Note: the PDK is modified. The flow below ran on IHP SG13G2 with a modified .lib file, in which the cells' delays, pin capacitances and power were randomly rescaled. The results are therefore not those of the original IHP SG13G2. The other PDK files (.lef, .gds, wire RC) are unchanged.

### config.mk
export PLATFORM = ihp-sg13g2
export DESIGN_NAME = spmv_result_writer
export DESIGN_NICKNAME = d
export VERILOG_FILES = /design/src/rtl/spmv_pkg.sv /design/src/rtl/spmv_lane_mask.sv /design/src/rtl/spmv_result_writer.sv
export SDC_FILE = /design/constraint.sdc
export NUM_CORES = 1
export LEC_CHECK = 0
export BUFFER_PORTS_ARGS = -buffer_cell sg13g2_buf_2
export CAP_MARGIN = 20
export CORE_ASPECT_RATIO = 0.8
export CORE_UTILIZATION = 50
export CTS_CLUSTER_SIZE = 8
export DETAILED_ROUTE_END_ITERATION = 10
export LIB_FILES = /design/modified/sg13g2_stdcell_typ_1p20V_25C.lib
export PLACE_DENSITY = 0.84
export SLEW_MARGIN = 40
export SYNTH_ARGS = -nofsm -noshare
export SYNTH_HDL_FRONTEND = slang
export SYNTH_SLANG_ARGS = --single-unit
export TNS_END_PERCENT = 20
### constraint.sdc
create_clock -name i_clk -period 2.18 [get_ports i_clk]
set_clock_uncertainty 0.2 [all_clocks]
set_input_delay 0.327 -clock i_clk [delete_from_list [all_inputs] [get_ports i_clk]]
set_output_delay 0.327 -clock i_clk [all_outputs]
set_load 0.05 [all_outputs]
### src/rtl/spmv_pkg.sv
// Shared SpMV constants and the result-writer state encoding.
package spmv_pkg;

  localparam int unsigned RESULT_W = 256;
  localparam int unsigned LANE_W   = 16;
  localparam int unsigned LANES    = 16;

  typedef enum logic [1:0] {
    IDLE,
    LOAD,
    WRITE,
    DONE
  } wr_state_t;

  // Row counts above the lane count saturate at LANES.
  function automatic logic [4:0] clamp_rows(input logic [7:0] row_count);
    return (row_count > 8'd16) ? 5'd16 : row_count[4:0];
  endfunction

endpackage

### src/rtl/spmv_lane_mask.sv
// Zeroes every result lane at or above the valid row count.
module spmv_lane_mask
  import spmv_pkg::*;
(
  input  logic [4:0]          rows,
  input  logic [RESULT_W-1:0] vec,
  output logic [RESULT_W-1:0] masked
);

  always_comb begin
    masked = '0;
    for (int unsigned i = 0; i < LANES; i++) begin
      if (i < 32'(rows)) masked[i*LANE_W +: LANE_W] = vec[i*LANE_W +: LANE_W];
    end
  end

endmodule

### src/rtl/spmv_result_writer.sv
// Streams the valid lanes of an SpMV result vector to SRAM in DATA_W-bit beats.
module spmv_result_writer
  import spmv_pkg::*;
#(
  parameter int unsigned DATA_W = 32,
  parameter int unsigned ADDR_W = 10
) (
  input  logic                i_clk,
  input  logic                i_rstn,
  input  logic                i_result_valid,
  input  logic [RESULT_W-1:0] i_result,
  input  logic [7:0]          i_row_count,
  input  logic [ADDR_W-1:0]   i_base_addr,
  input  logic                i_wr_ready,
  output logic                o_wr_en,
  output logic [ADDR_W-1:0]   o_wr_addr,
  output logic [DATA_W-1:0]   o_wr_data,
  output logic                o_busy,
  output logic                o_done,
  output logic                o_drop
);

  localparam int unsigned L  = DATA_W / LANE_W;
  localparam int unsigned N  = RESULT_W / DATA_W;
  localparam int unsigned BW = $clog2(N + 1);

  wr_state_t           state;
  logic [RESULT_W-1:0] buffer;
  logic [RESULT_W-1:0] masked;
  logic [4:0]          rows;
  logic [4:0]          rows_in;
  logic [ADDR_W-1:0]   base;
  logic [BW-1:0]       beats;
  logic [BW-1:0]       beat_count;
  logic [BW-1:0]       idx;
  logic [BW-1:0]       idx_next;

  assign rows_in    = clamp_rows(i_row_count);
  assign beat_count = BW'((32'(rows) + L - 1) / L);
  assign idx_next   = idx + BW'(1);

  spmv_lane_mask u_mask (
    .rows   (rows_in),
    .vec    (i_result),
    .masked (masked)
  );

  // Beat outputs are preloaded one cycle ahead so they come only from registers.
  always_ff @(posedge i_clk or negedge i_rstn) begin
    if (!i_rstn) begin
      state     <= IDLE;
      buffer    <= '0;
      rows      <= '0;
      base      <= '0;
      beats     <= '0;
      idx       <= '0;
      o_wr_en   <= 1'b0;
      o_wr_addr <= '0;
      o_wr_data <= '0;
      o_busy    <= 1'b0;
      o_done    <= 1'b0;
      o_drop    <= 1'b0;
    end else begin
      o_done <= 1'b0;
      o_drop <= i_result_valid && (state != IDLE);
      case (state)
        IDLE: begin
          if (i_result_valid) begin
            buffer <= masked;
            rows   <= rows_in;
            base   <= i_base_addr;
            idx    <= '0;
            o_busy <= 1'b1;
            state  <= LOAD;
          end
        end
        LOAD: begin
          beats <= beat_count;
          if (rows == 5'd0) begin
            o_done <= 1'b1;
            o_busy <= 1'b0;
            state  <= DONE;
          end else begin
            o_wr_en   <= 1'b1;
            o_wr_addr <= base;
            o_wr_data <= buffer[DATA_W-1:0];
            state     <= WRITE;
          end
        end
        WRITE: begin
          if (o_wr_en && i_wr_ready) begin
            if (idx == beats - BW'(1)) begin
              o_wr_en <= 1'b0;
              o_done  <= 1'b1;
              o_busy  <= 1'b0;
              state   <= DONE;
            end else begin
              idx       <= idx_next;
              o_wr_addr <= base + ADDR_W'(idx_next);
              o_wr_data <= buffer[idx_next*DATA_W +: DATA_W];
            end
          end
        end
        DONE: state <= IDLE;
        default: state <= IDLE;
      endcase
    end
  end

endmodule
### ihp-sg13g2_excerpts/config.mk
# From ihp-sg13g2/config.mk (excerpt)
# The design's config.mk overrides what is set with ?=.
export DONT_USE_CELLS += \
sg13g2_lgcp_1 \
sg13g2_sighold \
sg13g2_slgcp_1 \
sg13g2_dfrbp_2
export IO_PLACER_V ?= Metal2
export IO_PLACER_H ?= Metal3
export MIN_ROUTING_LAYER    ?= Metal2
export MAX_ROUTING_LAYER    ?= Metal5
### ihp-sg13g2_excerpts/tech.lef
# From ihp-sg13g2/lef/sg13g2_tech.lef (excerpt)
LAYER Metal2
  TYPE ROUTING ;
  DIRECTION VERTICAL ;
  PITCH 0.48 ;
  WIDTH 0.20 ;
END Metal2
LAYER Metal3
  TYPE ROUTING ;
  DIRECTION HORIZONTAL ;
  PITCH 0.42 ;
  WIDTH 0.20 ;
END Metal3
LAYER Metal4
  TYPE ROUTING ;
  DIRECTION VERTICAL ;
  PITCH 0.48 ;
  WIDTH 0.20 ;
END Metal4
LAYER Metal5
  TYPE ROUTING ;
  DIRECTION HORIZONTAL ;
  PITCH 0.42 ;
  WIDTH 0.20 ;
END Metal5
# From ihp-sg13g2/lef/sg13g2_stdcell.lef (excerpt)
SITE CoreSite
  CLASS CORE ;
  SIZE 0.48 BY 3.78 ;
END CoreSite
### ihp-sg13g2_excerpts/setRC.tcl
# From ihp-sg13g2/setRC.tcl (excerpt)
# kohm/um and pF/um, for estimates until the routed wires are extracted.
set_layer_rc -layer Metal2 -resistance 2.53519E-03 -capacitance 1.69121E-04
set_layer_rc -layer Metal3 -resistance 1.54329E-03 -capacitance 1.82832E-04
set_layer_rc -layer Metal4 -resistance 6.31424E-04 -capacitance 1.66454E-04
set_layer_rc -layer Metal5 -resistance 6.84051E-04 -capacitance 8.57431E-05
set_wire_rc -signal -resistance 2.07259E-03 -capacitance 1.73072E-04
set_wire_rc -clock -resistance 2.48603E-03 -capacitance 1.44812E-04
### ihp-sg13g2_excerpts/modified/cells.lib
/* Modified .lib (not the original IHP SG13G2 values) */
/* Excerpt of the modified library that the flow read. It holds, for a selection of cell families,
   the type with the most total area after synthesis of run 1. Some cells of the worst setup path
   after layout of run 1 are included. Delay tables are given for some arcs of that path, cut to the
   rows and columns near its slews and loads. Where several tables fit an arc's edges, the slowest
   sets its delay; tables that set no delay on this path are left out. Further tables are examples,
   with their first few index points only. Everything else is left out. */
/* /design/modified/sg13g2_stdcell_typ_1p20V_25C.lib (modified) */
library (sg13g2_stdcell_typ_1p20V_25C) {
  delay_model : table_lookup;
  capacitive_load_unit (1,pf);
  leakage_power_unit : "1pW";
  time_unit : "1ns";
  voltage_unit : "1V";
  input_threshold_pct_fall : 50;
  input_threshold_pct_rise : 50;
  nom_voltage : 1.2;
  output_threshold_pct_fall : 50;
  output_threshold_pct_rise : 50;
  slew_lower_threshold_pct_fall : 20;
  slew_lower_threshold_pct_rise : 20;
  slew_upper_threshold_pct_fall : 80;
  slew_upper_threshold_pct_rise : 80;
  power_lut_template (POWER_7x7ds1) {
    variable_1 : input_transition_time;
    variable_2 : total_output_net_capacitance;
  }
  lu_table_template (TIMING_DELAY_7x7ds1) {
    variable_1 : input_net_transition;
    variable_2 : total_output_net_capacitance;
  }
  power_lut_template (passive_POWER_7x1ds1) {
    variable_1 : input_transition_time;
  }
  cell (sg13g2_a21oi_1) {
    area : 9.072;
    pin (Y) {
      direction : "output";
      function : "!((A1*A2)+B1)";
      timing () {
        related_pin : "B1";
        timing_sense : negative_unate;
        timing_type : combinational;
        when : "(A1 * !A2)";
        cell_rise (TIMING_DELAY_7x7ds1) {
          index_1 ("0.0186, 0.0966");
          index_2 ("0.001, 0.0234");
          values ( \
            "0.0716879, 0.288169", \
            "0.115788, 0.345253" \
          );
        }
      }
    }
    pin (A1) {
      direction : "input";
      capacitance : 0.00256183;
    }
    pin (A2) {
      direction : "input";
      capacitance : 0.00259207;
    }
    pin (B1) {
      direction : "input";
      capacitance : 0.00244655;
    }
  }
  cell (sg13g2_a22oi_1) {
    area : 10.8486;
    cell_leakage_power : 129.144;
    pin (Y) {
      direction : "output";
      function : "!((A1*A2)+(B1*B2))";
      internal_power () {
        related_pin : "B2";
        rise_power (POWER_7x7ds1) {
          index_1 ("0.0186, 0.0966, 0.174");
          index_2 ("0.001, 0.0234, 0.039");
          values ( \
            "0.00402827, 0.00440865, 0.00439029", \
            "0.00361604, 0.00405665, 0.0041507", \
            "0.00369762, 0.00402644, 0.00401315" \
          );
        }
      }
    }
    pin (A1) {
      direction : "input";
      capacitance : 0.00263807;
    }
    pin (A2) {
      direction : "input";
      capacitance : 0.00263134;
    }
    pin (B1) {
      direction : "input";
      capacitance : 0.00258219;
    }
    pin (B2) {
      direction : "input";
      capacitance : 0.00256308;
    }
  }
  cell (sg13g2_and2_1) {
    area : 9.072;
    cell_leakage_power : 167.884;
    pin (X) {
      direction : "output";
      function : "(A*B)";
      timing () {
        related_pin : "B";
        timing_sense : positive_unate;
        timing_type : combinational;
        cell_fall (TIMING_DELAY_7x7ds1) {
          index_1 ("0.0186, 0.0966, 0.174, 0.3294");
          index_2 ("0.001, 0.0234");
          values ( \
            "0.076806, 0.147456", \
            "0.121707, 0.193771", \
            "0.151078, 0.224826", \
            "0.192765, 0.270861" \
          );
        }
      }
    }
    pin (A) {
      direction : "input";
      capacitance : 0.00256799;
    }
    pin (B) {
      direction : "input";
      capacitance : 0.00256148;
    }
  }
  cell (sg13g2_buf_16) {
    area : 45.36;
    pin (X) {
      direction : "output";
      function : "A";
      timing () {
        related_pin : "A";
        timing_sense : positive_unate;
        timing_type : combinational;
        cell_rise (TIMING_DELAY_7x7ds1) {
          index_1 ("0.0186, 0.0966");
          index_2 ("0.001, 0.3744");
          values ( \
            "0.0789171, 0.183218", \
            "0.13199, 0.237974" \
          );
        }
      }
    }
    pin (A) {
      direction : "input";
      capacitance : 0.0194369;
    }
  }
  cell (sg13g2_buf_2) {
    area : 9.072;
    cell_leakage_power : 150.682;
    pin (X) {
      direction : "output";
      function : "A";
    }
    pin (A) {
      direction : "input";
      capacitance : 0.00298596;
    }
  }
  cell (sg13g2_dfrbpq_1) {
    area : 48.9888;
    cell_leakage_power : 571.778;
    pin (Q) {
      direction : "output";
      function : "IQ";
    }
    pin (CLK) {
      direction : "input";
      capacitance : 0.00315744;
      internal_power () {
        rise_power (passive_POWER_7x1ds1) {
          index_1 ("0.0186, 0.0966, 0.174");
          values ( \
            "0.0125934, 0.012153, 0.0121831" \
          );
        }
      }
    }
    pin (D) {
      direction : "input";
      capacitance : 0.00161837;
    }
    pin (RESET_B) {
      direction : "input";
      capacitance : 0.00579879;
    }
    ff (IQ,IQN) {
      clear : "RESET_B'";
      clocked_on : "CLK";
      next_state : "D";
    }
  }
  cell (sg13g2_dfrbpq_2) {
    area : 50.8032;
    pin (Q) {
      direction : "output";
      function : "IQ";
      timing () {
        related_pin : "CLK";
        timing_sense : non_unate;
        timing_type : rising_edge;
        cell_fall (TIMING_DELAY_7x7ds1) {
          index_1 ("0.0186, 0.0966");
          index_2 ("0.001, 0.0468, 0.078");
          values ( \
            "0.241854, 0.332295, 0.383131", \
            "0.296341, 0.386677, 0.437568" \
          );
        }
      }
    }
    pin (CLK) {
      direction : "input";
      capacitance : 0.00316813;
    }
    pin (D) {
      direction : "input";
      capacitance : 0.00162254;
    }
    pin (RESET_B) {
      direction : "input";
      capacitance : 0.00584902;
    }
    ff (IQ,IQN) {
      clear : "RESET_B'";
      clocked_on : "CLK";
      next_state : "D";
    }
  }
  cell (sg13g2_inv_1) {
    area : 5.4432;
    cell_leakage_power : 39.692;
    pin (Y) {
      direction : "output";
      function : "!(A)";
      timing () {
        related_pin : "A";
        timing_sense : negative_unate;
        timing_type : combinational;
        cell_rise (TIMING_DELAY_7x7ds1) {
          index_1 ("0.0186, 0.0966");
          index_2 ("0.001, 0.0234, 0.039");
          values ( \
            "0.0232381, 0.0959335, 0.144795", \
            "0.0450117, 0.143938, 0.194746" \
          );
        }
      }
    }
    pin (A) {
      direction : "input";
      capacitance : 0.00326889;
    }
  }
  cell (sg13g2_mux4_1) {
    area : 38.1024;
    cell_leakage_power : 539.371;
    pin (X) {
      direction : "output";
      function : "(A0*(!S0*!S1))+(A1*(S0*!S1))+(A2*(!S0*S1))+(A3*(S0*S1))";
      timing () {
        related_pin : "A0";
        timing_sense : positive_unate;
        timing_type : combinational;
        cell_rise (TIMING_DELAY_7x7ds1) {
          index_1 ("0.0186, 0.0966");
          index_2 ("0.001, 0.0234");
          values ( \
            "0.142993, 0.225862", \
            "0.177264, 0.260274" \
          );
        }
      }
      internal_power () {
        related_pin : "S1";
        rise_power (POWER_7x7ds1) {
          index_1 ("0.0186, 0.0966");
          index_2 ("0.001, 0.0234, 0.039");
          values ( \
            "0.00929559, 0.00966959, 0.00972671", \
            "0.00966234, 0.0101153, 0.0101451" \
          );
        }
      }
    }
    pin (A0) {
      direction : "input";
      capacitance : 0.00303282;
    }
    pin (A1) {
      direction : "input";
      capacitance : 0.00300812;
    }
    pin (A2) {
      direction : "input";
      capacitance : 0.00303134;
    }
    pin (A3) {
      direction : "input";
      capacitance : 0.00309866;
    }
    pin (S0) {
      direction : "input";
      capacitance : 0.00899117;
    }
    pin (S1) {
      direction : "input";
      capacitance : 0.00546967;
    }
  }
  cell (sg13g2_nand2_1) {
    area : 7.2576;
    cell_leakage_power : 62.5591;
    pin (Y) {
      direction : "output";
      function : "!(A*B)";
      timing () {
        related_pin : "A";
        timing_sense : negative_unate;
        timing_type : combinational;
        cell_rise (TIMING_DELAY_7x7ds1) {
          index_1 ("0.0186, 0.0966, 0.174");
          index_2 ("0.001, 0.0234, 0.039");
          values ( \
            "0.0229452, 0.0877289, 0.131397", \
            "0.0441427, 0.130808, 0.176034", \
            "0.0547211, 0.164941, 0.215568" \
          );
        }
      }
    }
    pin (A) {
      direction : "input";
      capacitance : 0.00279935;
    }
    pin (B) {
      direction : "input";
      capacitance : 0.00288878;
    }
  }
  cell (sg13g2_nor2_1) {
    area : 7.2576;
    cell_leakage_power : 75.4604;
    pin (Y) {
      direction : "output";
      function : "!(A+B)";
      timing () {
        related_pin : "B";
        timing_sense : negative_unate;
        timing_type : combinational;
        cell_fall (TIMING_DELAY_7x7ds1) {
          index_1 ("0.0186, 0.0966");
          index_2 ("0.001, 0.0234, 0.039");
          values ( \
            "0.0298366, 0.100287, 0.147167", \
            "0.0587472, 0.162902, 0.21378" \
          );
        }
      }
    }
    pin (A) {
      direction : "input";
      capacitance : 0.00346638;
    }
    pin (B) {
      direction : "input";
      capacitance : 0.00332773;
    }
  }
  cell (sg13g2_o21ai_1) {
    area : 9.072;
    cell_leakage_power : 79.7832;
    pin (Y) {
      direction : "output";
      function : "!((A1+A2)*B1)";
      timing () {
        related_pin : "A1";
        timing_sense : negative_unate;
        timing_type : combinational;
        cell_rise (TIMING_DELAY_7x7ds1) {
          index_1 ("0.0186, 0.0966, 0.174");
          index_2 ("0.001, 0.0234");
          values ( \
            "0.0868939, 0.290715", \
            "0.123953, 0.332842", \
            "0.148049, 0.368895" \
          );
        }
      }
    }
    pin (A1) {
      direction : "input";
      capacitance : 0.00249495;
    }
    pin (A2) {
      direction : "input";
      capacitance : 0.00247204;
    }
    pin (B1) {
      direction : "input";
      capacitance : 0.00237513;
    }
  }
  cell (sg13g2_or2_1) {
    area : 9.072;
    cell_leakage_power : 96.5118;
    pin (X) {
      direction : "output";
      function : "(A+B)";
      timing () {
        related_pin : "A";
        timing_sense : positive_unate;
        timing_type : combinational;
        cell_rise (TIMING_DELAY_7x7ds1) {
          index_1 ("0.0186, 0.0966, 0.174");
          index_2 ("0.001, 0.0234");
          values ( \
            "0.0512937, 0.11133", \
            "0.0851127, 0.145625", \
            "0.106922, 0.168226" \
          );
        }
      }
    }
    pin (A) {
      direction : "input";
      capacitance : 0.00207375;
    }
    pin (B) {
      direction : "input";
      capacitance : 0.00192958;
    }
  }
  cell (sg13g2_xnor2_1) {
    area : 14.5152;
    cell_leakage_power : 216.191;
    pin (Y) {
      direction : "output";
      function : "!(A^B)";
      timing () {
        related_pin : "A";
        timing_sense : non_unate;
        timing_type : combinational;
        cell_rise (TIMING_DELAY_7x7ds1) {
          index_1 ("0.0186, 0.0966, 0.174");
          index_2 ("0.001, 0.0234, 0.039");
          values ( \
            "0.0810502, 0.277758, 0.411757", \
            "0.122087, 0.325689, 0.46023", \
            "0.14758, 0.367087, 0.50279" \
          );
        }
      }
    }
    pin (A) {
      direction : "input";
      capacitance : 0.00500339;
    }
    pin (B) {
      direction : "input";
      capacitance : 0.0045286;
    }
  }
}
The following results are with the modified .lib, not the original.
# Cells and area after synthesis of run 1, for the excerpt's cell types
[synth_cell_usage] lib_cell="dfrbpq_1" count=327 area_um2=16019.3
[synth_cell_usage] lib_cell="a22oi_1" count=295 area_um2=3200.3
[synth_cell_usage] lib_cell="mux4_1" count=61 area_um2=2324.2
[synth_cell_usage] lib_cell="inv_1" count=270 area_um2=1469.7
[synth_cell_usage] lib_cell="nor2_1" count=56 area_um2=406.4
[synth_cell_usage] lib_cell="buf_2" count=41 area_um2=372.0
[synth_cell_usage] lib_cell="a21oi_1" count=33 area_um2=299.4
[synth_cell_usage] lib_cell="xnor2_1" count=16 area_um2=232.2
[synth_cell_usage] lib_cell="o21ai_1" count=20 area_um2=181.4
[synth_cell_usage] lib_cell="nand2_1" count=22 area_um2=159.7
[synth_cell_usage] lib_cell="buf_16" count=3 area_um2=136.1
[synth_cell_usage] lib_cell="and2_1" count=6 area_um2=54.4
[synth_cell_usage] lib_cell="or2_1" count=3 area_um2=27.2
[synth_cell_usage] lib_cell="types not in the excerpt (22)" count=192 area_um2=2489.4
[synth_cell_usage] lib_cell="all cells" count=1345 area_um2=27371.8

# Worst setup path after layout of run 1, arc by arc
# Extracted parasitics: loads include the wires, and delays are computed at the effective capacitance, not at the whole load.
[layout_launch] path_kind="reg2reg" launch_clock_arrival_ns=0.5127
[layout_arcs] lib_cell="dfrbpq_2" pins="CLK to Q" edges="rise to fall" wire_delay_in_ns=0.0000 input_slew_ns=0.0409 fanout=8 output_load_pF=0.0449 cell_delay_ns=0.3438 out_arrival_ns=0.8565
[layout_arcs] lib_cell="and2_1" pins="B to X" edges="fall to fall" wire_delay_in_ns=0.0004 input_slew_ns=0.1182 fanout=3 output_load_pF=0.0165 cell_delay_ns=0.1800 out_arrival_ns=1.0369
[layout_arcs] lib_cell="and2_1" pins="B to X" edges="fall to fall" wire_delay_in_ns=0.0001 input_slew_ns=0.0769 fanout=1 output_load_pF=0.0042 cell_delay_ns=0.1206 out_arrival_ns=1.1576
[layout_arcs] lib_cell="a221oi_1" pins="A2 to Y" edges="fall to rise" wire_delay_in_ns=0.0000 input_slew_ns=0.0317 fanout=2 output_load_pF=0.0083 cell_delay_ns=0.3062 out_arrival_ns=1.4638
[layout_arcs] lib_cell="a21o_2" pins="A2 to X" edges="rise to rise" wire_delay_in_ns=0.0001 input_slew_ns=0.2736 fanout=3 output_load_pF=0.0496 cell_delay_ns=0.4208 out_arrival_ns=1.8846
[layout_arcs] lib_cell="buf_8" pins="A to X" edges="rise to rise" wire_delay_in_ns=0.0003 input_slew_ns=0.1833 fanout=6 output_load_pF=0.0936 cell_delay_ns=0.2223 out_arrival_ns=2.1072
[layout_arcs] lib_cell="buf_16" pins="A to X" edges="rise to rise" wire_delay_in_ns=0.0017 input_slew_ns=0.0884 fanout=8 output_load_pF=0.0585 cell_delay_ns=0.1426 out_arrival_ns=2.2516
[layout_arcs] lib_cell="nor2_1" pins="B to Y" edges="rise to fall" wire_delay_in_ns=0.0002 input_slew_ns=0.0432 fanout=1 output_load_pF=0.0054 cell_delay_ns=0.0548 out_arrival_ns=2.3065
[layout_arcs] lib_cell="a21oi_1" pins="B1 to Y" edges="fall to rise" wire_delay_in_ns=0.0001 input_slew_ns=0.0492 fanout=1 output_load_pF=0.0050 cell_delay_ns=0.1289 out_arrival_ns=2.4355
[layout_capture] t_arrival_ns=2.4355 t_required_ns=2.2782 path_slack_ns=-0.1574

The following results are with the modified .lib, not the original.
==> results of run 1 <==
cell usage after synthesis, drive strengths merged (4+ instances only):
master | n | area (sq um)
o21ai | 20 | 181
nor3 | 9 | 88.9
xor2 | 5 | 72.6
a21o | 10 | 129
nand2 | 22 | 160
nor2 | 62 | 472
dfrbpq | 327 | 16000
and3 | 4 | 50.8
nand3 | 5 | 45.4
inv | 270 | 1470
mux2 | 39 | 708
nand2b | 5 | 45.4
nor4 | 8 | 109
buf | 98 | 1050
a21oi | 65 | 764
nor2b | 7 | 63.5
a22oi | 295 | 3200
xnor2 | 16 | 232
mux4 | 61 | 2320
and2 | 6 | 54.4
kinds of logic after synthesis:
group	share of synthesized area, %
muxes	11.1
xor gates and xnor gates	1.11
and+or+nand+nor	4.30
DFF	58.5
AOI/OAI and AO/OA	15.8
buffers and inverters	9.21
worst max-delay path by stage:
stage	startpoint	to	slack [ns]	cells after the start
2_1_floorplan	idx[2]	o_wr_data[10]	-0.007	11
3_3_place_gp	idx[2]	o_wr_data[7]	-0.10	8
3_5_place_dp	state[0]	buffer[239]	-0.30	10
4_1_cts	idx[2]	o_wr_data[13]	-0.09	8
5_1_grt	idx[2]	o_wr_data[29]	-0.24	8
6_report	idx[0]	o_wr_data[29]	-0.16	8
cell type report:
cell class | instances | area (sq um) | area share [%]
inverter | 270 | 1470 | 3.71
clock buffer | 57 | 2390 | 6.03
sequential | 327 | 16000 | 40.4
multi-input combinational | 650 | 9110 | 23.0
timing repair buffer | 882 | 10600 | 26.8
clock inverter | 1 | 5.44 | 0.0137
metal layers:
layer   vias up  global-route usage, %  wire, um
Metal3     1144                   22.5     36300
Metal4       28                   3.37     10100
Metal5        -                      0       163
Metal1     6753                      -         -
Metal2     7306                   38.0     42300
worst reg2reg max path, stage delays in order, from the launching register on:
cell	delay, ns
dfrbpq_2	0.34
and2_1	0.18
and2_1	0.12
a221oi_1	0.31
a21o_2	0.42
buf_8	0.22
buf_16	0.14
nor2_1	0.05
a21oi_1	0.13
stage by stage:
stage	power (mW)	worst slack (ns)	instance area, sq um	hold slack [ns]
6_report	33.8	-0.157	39700	0.0613
3_3_place_gp	24.0	-0.103	31900	0.196
4_1_cts	32.3	-0.0865	39100	0.00108
3_5_place_dp	24.4	-0.297	32000	0.200
2_1_floorplan	21.1	-0.00741	27400	0.176
5_1_grt	34.7	-0.237	39700	0.0400
timing repair:
item                                    in CTS  in global routing
hold buffers                               267                  1
endpoints found under the setup margin     135                128
gates resized for setup                     60                 61
endpoints found under the hold margin      267                  1
setup buffers                                3                 14
pin swaps                                    8                 14
cell usage in the layout (no fill, tap or decap), types with 9 or more instances in the layout:
cell type,n
a21o_1,9
mux2_1,39
nor2_2,37
buf_2,376
inv_1,271
buf_1,167
buf_8,53
a21oi_2,51
mux4_1,61
a22oi_1,295
nand2_1,21
buf_4,20
dlygate4sd3_1,268
o21ai_1,20
nor2_1,25
xnor2_1,16
a21oi_1,14
dfrbpq_1,322
buf_16,55
state kept, by name, summed over array words and instances, names as in the netlist:
name / flops
buffer: 256
o_wr_data: 32
idx: 4
rows: 5
state: 2
o_wr_en: 1
base: 10
o_done: 1
beats: 4
o_drop: 1
o_wr_addr: 10
o_busy: 1
power groups by stage:
stage	clock network (mW)	registers (mW)	logic, mW
after floorplan	0	15.1	6.05
after global placement	0	14.8	9.21
after detailed placement	0	14.9	9.51
after CTS	6.99	14.8	10.5
after global routing	7.27	15.2	12.2
final	7.10	15.0	11.6
==> impl_metrics.toml, run 1 <==
[die]
io_pins = 324
core_sq_um = 54300
start_util_pct = 50.4
die_w_um = 297
num_rows = 55
dieHeight_um = 244
die_area_sq_um = 72500
taps = 0

[clock_tree]
clkTransAtPathRegs_ns = 0.04
cts-htree-levels = 3
clockBufferDepth = 3
cts_buffers = 50
cts_tree = "done"
root_buffer = "buf_8"
insertion_delay_ns = 0.52
clock-sinks = 327

[sta]
fmax_ghz = 0.428
fin_ws_ns = -0.157
fin_crit_sh_pct = 107
worstMarginPinSlew_ns = 0.561
slew_headroom_pct = 77.6
hold_viol = 0
setup_violations = 44
rsz0062_at_grt = "true"
drv_fanout = 0
slew_violations = 0
tns_ns = -3.84
fin_crit_ns = 2.34

[critical_path]
crit_chain = "and2_1 -> and2_1 -> a221oi_1 -> a21o_2 -> buf_8 -> buf_16 -> nor2_1 -> a21oi_1"
critical_path_buf_inv_count = 2
crit-reg2reg-launch = "idx[0]"
cpMostUsedCell = "and2_1"
setup.worst_path.class = "reg -> reg"
start_kind = "flip-flop"
path_delay_family = "compound AO/OA/AOI/OAI gates"
cp_data_arrival_time_ns = 2.44
max_stage_delay_ns = 0.42
reg2reg_to = "o_wr_data[29]"
critPathRequiredTime_ns = 2.28
reg2reg_depth = 8
rrSetupSlack_ns = -0.16
worst-path-max-fanout = 8
slowest_stage = "a21o_2"
end_kind = "flip-flop"

[route]
drcViolationCount = 0
routed_wl_um = 88900
drtPass1Iterations = 5
vias = 15200
ant_nets = 0
first_iter_violations = 1809
routedWlPerCell_um = 40.6
vias_per_cell = 6.96

[hold_path]
whs_path_depth = 3
hold_path_class = "in -> reg"
hp-start = "i_row_count[0]"
holdPathEnd = "rows[0]"

[global_routing]
overflow = 0
grtUsageTotal_pct = 15.4
grt_pass1_wl_um = 125000
grt_max_degree = 9
antenna_found_initial = 0
grt_pass1_vias = 15100

[power]
p_seq_share_pct = 44.5
netSwitchingFraction_pct = 25.8
powerDensity_nw_per_um2 = 852
power_frac_clock_pct = 21.0
ir_worst_vdd_v = 0.0134
p_leak_nw = 1450
p_sw_mw = 8.71
comb_power_share_pct = 34.5
internal_power_mw = 25.1

[finish]
num-fill-cells = 2023
synthToLayoutAreaGrowth_pct = 44.8
post-route-util_pct = 73.0
stdcell_count = 2187
final_nets = 2459
drive_gt1_share_pct = 27.8
diodes = 0

[outcome]
status = "finished with violations"
violations = "negative setup slack"

[yosys]
ys_ff_latch = 327
synth.net_count = 1623
syn-cell-area_sq_um = 27400
yosysSeqAreaShare_pct = 58.5
ys_warn_count = 1
synth_cells = 1345
ys_dominant_reg_cell = "dfrbpq_1"
netlist-cell-type-count = 35
postSynthAreaPerCell_sq_um = 20.4

[run]
cap_violations = 0

[placement]
dp.cells = 1844
place.gp.congestion = 0.596
port_buffers = 323
dp_hpwl_um = 57600
Power figures use the tool's default switching activity.
==> run 2, diff against run 1 <==
Settings changed: MAX_ROUTING_LAYER from default to Metal4.
The following results are with the modified .lib, not the original.
==> impl_metrics.toml, run 2 (synthesis gave the netlist of run 1 again) <==
[outcome]
status = "finished with violations"
violations = "negative setup slack"

[finish]
diodes = 0
regMostFlops = "buffer"
drive_gt1_share_pct = 27.9
final_nets = 2459
reg_top3 = "buffer (256), o_wr_data (32)"
layout_common_cells = "buf_2 (376), dfrbpq_1 (322), a22oi_1 (295)"
synthToLayoutAreaGrowth_pct = 44.9
stdcell_count = 2187
final_common_cell = "buf_2"
largest_register_ff_count = 256
post-route-util_pct = 73.1

[critical_path]
worst-path-max-fanout = 8
cp_data_arrival_time_ns = 2.45
start_kind = "flip-flop"
end_kind = "flip-flop"
critPathRequiredTime_ns = 2.27
slowest_stage = "a21o_2"
setup.worst_path.class = "reg -> reg"
cpMostUsedCell = "and2_1"
max_stage_delay_ns = 0.42
crit_chain = "and2_1 -> and2_1 -> a221oi_1 -> a21o_2 -> buf_8 -> buf_16 -> nor2_1 -> a21oi_1"

[clock_tree]
insertion_delay_ns = 0.52
cts-htree-levels = 3
clkTransAtPathRegs_ns = 0.04
clock-sinks = 327
clockBufferDepth = 3
cts_buffers = 50
root_buffer = "buf_8"
cts_tree = "done"

[die]
die_w_um = 297
taps = 0
die_area_sq_um = 72500
dieHeight_um = 244
start_util_pct = 50.4
core_sq_um = 54300
io_pins = 324
num_rows = 55

[global_routing]
grt_pass1_wl_um = 125000
overflow = 0
grt_max_degree = 9
grt_pass1_vias = 15100
antenna_found_initial = 0
grtUsageTotal_pct = 21.4

[power]
power_frac_clock_pct = 21.0
p_sw_mw = 8.74
p_seq_share_pct = 44.5
ir_worst_vdd_v = 0.0134
p_leak_nw = 1440
netSwitchingFraction_pct = 25.8
internal_power_mw = 25.1
comb_power_share_pct = 34.5
powerDensity_nw_per_um2 = 852

[placement]
port_buffers = 323
place.gp.congestion = 0.750
dp.cells = 1844
dp_hpwl_um = 57600

[sta]
fin_crit_sh_pct = 108
drv_fanout = 0
fin_ws_ns = -0.171
slew_headroom_pct = 77.1
worstMarginPinSlew_ns = 0.575
rsz0062_at_grt = "true"
fin_crit_ns = 2.35
slew_violations = 0
fmax_ghz = 0.425
hold_viol = 0
setup_violations = 44

[route]
detailroute.wirelength.metal3_um = 36500
ant_nets = 0
metal2Wirelength_um = 42200
drtPass1Iterations = 5
first_iter_violations = 1860
wl_metal4_um = 10300
drcViolationCount = 0
routedWlPerCell_um = 40.7
routed_wl_um = 89000
vias = 15300
vias_per_cell = 7.00

[hold_path]
hold_path_class = "in -> reg"

[run]
cap_violations = 0
-- run 2: cell count changes in the layout (fill, tap and decap cells not counted) --
cell / before / now
nor3_2: 2 / 3
a21oi_2: 51 / 52
nor2_2: 37 / 38
nor2_1: 25 / 24
nor3_1: 7 / 6
a21oi_1: 14 / 13
-- run 2: power by group through the flow --
stage / Clock (mW) / Combinational [mW] / Sequential (mW)
final: 7.10 / 11.7 / 15.0
after global routing: 7.27 / 12.2 / 15.2
after CTS: 6.99 / 10.5 / 14.8
after detailed placement: 0 / 9.51 / 14.9
after global placement: 0 / 9.21 / 14.8
after floorplan: 0 / 6.05 / 15.1
-- run 2: metrics by stage --
stage	setup TNS, ns	hold WS (ns)	worst slack (ns)	cell area (sq um)	power, mW
finish	-3.92	0.0631	-0.171	39700	33.8
detailed placement	-12.47	0.200	-0.297	32000	24.4
global placement	-2.58	0.196	-0.103	31900	24.0
floorplan	-0.127	0.176	-0.00741	27400	21.1
CTS	-1.99	0.00108	-0.0865	39100	32.3
global route	-7.07	0.0404	-0.236	39700	34.7
-- run 2: area by class of cell --
| class | count | area (sq um) |
|---|---|---|
| Sequential cell | 327 | 16000 |
| Inverter | 270 | 1470 |
| Fill cell | 2021 | 14600 |
| Clock buffer | 57 | 2390 |
| Timing Repair Buffer | 882 | 10600 |
| Clock inverter | 1 | 5.44 |
| Multi-Input combinational cell | 650 | 9130 |
-- run 2: worst max-delay path: cells and delay by family, from the launching register on --
family	cells	cell delay, ns
flip-flops	1	0.34
AO/OA/AOI/OAI	3	0.87
AND/OR/NAND/NOR	3	0.35
buffers and inverters	2	0.36
-- run 2: final timing paths --
check	start	to	slack, ns	cells after the start
worst max-delay path	idx[0]	o_wr_data[29]	-0.17	8
worst min-delay path	i_row_count[0]	rows[0]	0.06	3
worst max register to register	idx[0]	o_wr_data[29]	-0.17	8
worst min register to register	beats[3]	beats[3]	0.22	2
max in group asynchronous	i_rstn	state[1]	0.84	3
min in group asynchronous	i_rstn	o_wr_data[13]	0.25	2
-- run 2: what timing repair did --
item	in CTS	in global routing
endpoints found under the hold margin	267	1
setup buffers	3	14
hold buffers	267	1
setup endpoints to repair	135	127
pin swaps	8	14
resized for setup	60	64
-- run 2: metal layers --
| metal | vias up | share of wire (%) | GRT usage, % |
|---|---|---|---|
| Metal2 | 7379 | 47 | 38.2 |
| Metal4 | 0 | 12 | 3.36 |
| Metal3 | 1166 | 41 | 22.4 |
| Metal1 | 6756 | - | - |
| Metal5 | - | 0 | - |
==> run 3, diff against run 2 <==
Settings changed: ABC_AREA from default to 1, CORE_ASPECT_RATIO 0.8 to default, CORE_UTILIZATION 50 to 51, PLACE_DENSITY 0.84 to 0.85.
The following results are with the modified .lib, not the original.
==> impl_metrics.toml, run 3 <==
[outcome]
status = "completed"

[placement]
dpl_worst_slack_ns = -0.133
place.gp.congestion = 0.718
dp_hpwl_um = 65500
port_buffers = 323

[global_routing]
grt_max_degree = 9
overflow = 0
grtUsageTotal_pct = 21.5
grt_pass1_vias = 17500
grt_pass1_wl_um = 135000
antenna_found_initial = 0

[route]
drcViolationCount = 0
drtPass1Iterations = 5
vias = 17900
metal2Wirelength_um = 42800
highest-signal-layer = "Metal4"
first_iter_violations = 1772
detailroute.wirelength.metal3_um = 38000
wl_metal4_um = 12400
routed_wl_um = 93200
vias_per_cell = 6.44
ant_nets = 0
routedWlPerCell_um = 33.5

[finish]
diodes = 0
final_common_cell = "buf_2"
seq_area_sq_um = 16000
regMostFlops = "buffer"
reg_top3 = "buffer (256), o_wr_data (32)"
multi_input_area_sq_um = 10100
post-route-util_pct = 73.6
num-fill-cells = 2214
largest_register_ff_count = 256
final_nets = 3052
drive_gt1_share_pct = 19.5
layout_common_cells = "buf_2 (396), o21ai_1 (391), inv_1 (360)"
synthToLayoutAreaGrowth_pct = 41.1

[sta]
hold_viol = 0
fmax_ghz = 0.459
fin_ws_ns = 0.00283
fin_crit_sh_pct = 99.9
drv_fanout = 0
slew_violations = 0
slew_headroom_pct = 83.8
setup_violations = 0
fin_crit_ns = 2.18
worstMarginPinSlew_ns = 0.407
rsz0062_at_grt = "true"

[clock_tree]
clkTransAtPathRegs_ns = 0.04
root_buffer = "buf_8"
cts-htree-levels = 3
cts_tree = "done"
insertion_delay_ns = 0.53
clockBufferDepth = 3
cts_buffers = 50
clock-sinks = 327

[critical_path]
worst-path-max-fanout = 8
cpMostUsedCell = "nand2_2"
slowest_stage = "dfrbpq_2"
max_stage_delay_ns = 0.31
path_delay_family = "buffers and inverters"
setup.worst_path.class = "reg -> reg"
critPathRequiredTime_ns = 2.33
critical_path_buf_inv_count = 5
crit_chain = "nand2_2 -> inv_2 -> nand2_2 -> nand2_2 -> inv_1 -> buf_8 -> buf_2 -> nand4_1 -> buf_2 -> nand3_1 -> o21ai_1 -> mux2_1"
start_kind = "flip-flop"
critical_path_depth = 12
end_kind = "flip-flop"
cp_data_arrival_time_ns = 2.33
reg2reg_depth = 12

[die]
core_sq_um = 55900
start_util_pct = 52.1
taps = 0
die_area_sq_um = 75100
dieHeight_um = 274
io_pins = 324
num_rows = 62
die_w_um = 274

[yosys]
netlist-cell-type-count = 24
synth.net_count = 2205
ys_dominant_reg_cell = "dfrbpq_1"
postSynthAreaPerCell_sq_um = 15.1
synth.largest_area_cell = "dfrbpq_1"
synth.area.top_cells = "dfrbpq_1 (55%), o21ai_1 (12%), nand3_1 (9.5%), inv_1 (6.8%), nand2_1 (6.6%)"
yosysSeqAreaShare_pct = 54.9
ys_warn_count = 1
syn-cell-area_sq_um = 29200
synth_top_area_share_pct = 54.9
yosys-top-cells-count = "o21ai_1 (391), inv_1 (363), dfrbpq_1 (327)"
synth_cells = 1927
ys_ff_latch = 327
synth.most_common_cell = "o21ai_1"

[power]
netSwitchingFraction_pct = 25.7
power_frac_clock_pct = 22.2
p_leak_nw = 1380
ir_worst_vdd_v = 0.0115
internal_power_mw = 23.6
p_sw_mw = 8.16
p_seq_share_pct = 46.5
powerDensity_nw_per_um2 = 772
comb_power_share_pct = 31.3

[hold_path]
hold_path_class = "in -> reg"
whs_path_depth = 6

[run]
cap_violations = 0
[run 3: cell count changes after synthesis, moves of 60 or more]
cell,change
mux4_1,-61
inv_1,+93
nand4_1,+60
a22oi_1,-295
nand2_1,+243
o21ai_1,+371
buf_1,+62
nand3_1,+301
[run 3: cells by family (layout without fill, tap and decap cells)]
group / Yosys count / after routing / share of synthesized area [%]
xor gates and xnor gates: 9 / 9 / 0.448
AOI/OAI and AO/OA: 404 / 404 / 12.8
and+or+nand+nor: 653 / 653 / 19.1
buffers and inverters: 497 / 1350 / 10.4
muxes: 37 / 37 / 2.30
DFF: 327 / 327 / 54.9
[run 3: power groups by stage]
stage	Clock [mW]	Combinational, mW	Sequential [mW]
6_report	7.04	9.94	14.8
5_1_grt	7.23	10.6	14.9
4_1_cts	6.95	9.30	14.7
3_5_place_dp	0	8.76	14.8
3_3_place_gp	0	8.47	14.7
2_1_floorplan	0	4.98	15.0
[run 3: worst paths after layout]
path	start	to	slack [ns]
setup / recovery	idx[1]	o_wr_data[10]	0.003
hold / removal	i_row_count[4]	rows[3]	0.07
setup reg to reg	idx[1]	o_wr_data[10]	0.003
hold reg to reg	o_wr_addr[9]	o_wr_addr[9]	0.21
max in group asynchronous	i_rstn	buffer[14]	0.90
min in group asynchronous	i_rstn	buffer[28]	0.21
[run 3: repair_timing]
action	in CTS	in global routing
gates resized for setup	9	57
setup buffers	0	11
hold buffers	269	0
pin swaps	3	8
endpoints found under the hold margin	269	0
endpoints found under the setup margin	30	191
[run 3: worst reg2reg max path, stage delays in order (launching register included)]
cell,delay (ns)
dfrbpq_2,0.31
nand2_2,0.08
inv_2,0.05
nand2_2,0.06
nand2_2,0.09
inv_1,0.13
buf_8,0.18
buf_2,0.18
nand4_1,0.25
buf_2,0.23
nand3_1,0.05
o21ai_1,0.07
mux2_1,0.13
[run 3: metrics by stage]
stage | cell area (sq um) | instances | hold slack (ns) | power [mW] | setup TNS (ns)
after global placement | 34000 | 2444 | 0.191 | 23.2 | -0.233
final | 41100 | 2780 | 0.0719 | 31.8 | 0
after global routing | 41100 | 2780 | 0.0662 | 32.8 | -1.68
after CTS | 40800 | 2771 | 0.0288 | 30.9 | 0
after floorplan | 29200 | 1927 | 0.172 | 20.0 | 0
after detailed placement | 34000 | 2444 | 0.190 | 23.5 | -2.43
[run 3: area by class of cell]
type | count | area share (%)
Inverter | 371 | 4.96
Clock buffer | 57 | 5.81
Clock inverter | 1 | 0.0132
Timing Repair Buffer | 921 | 25.6
Sequential cell | 327 | 38.9
Multi-Input combinational cell | 1103 | 24.6
[run 3: per-layer routing]
layer   global-route usage (%)  vias up
Metal1                       -     8276
Metal2                    37.6     8358
Metal3                    22.4     1281
Metal4                    4.36        0
Metal5                       -        -
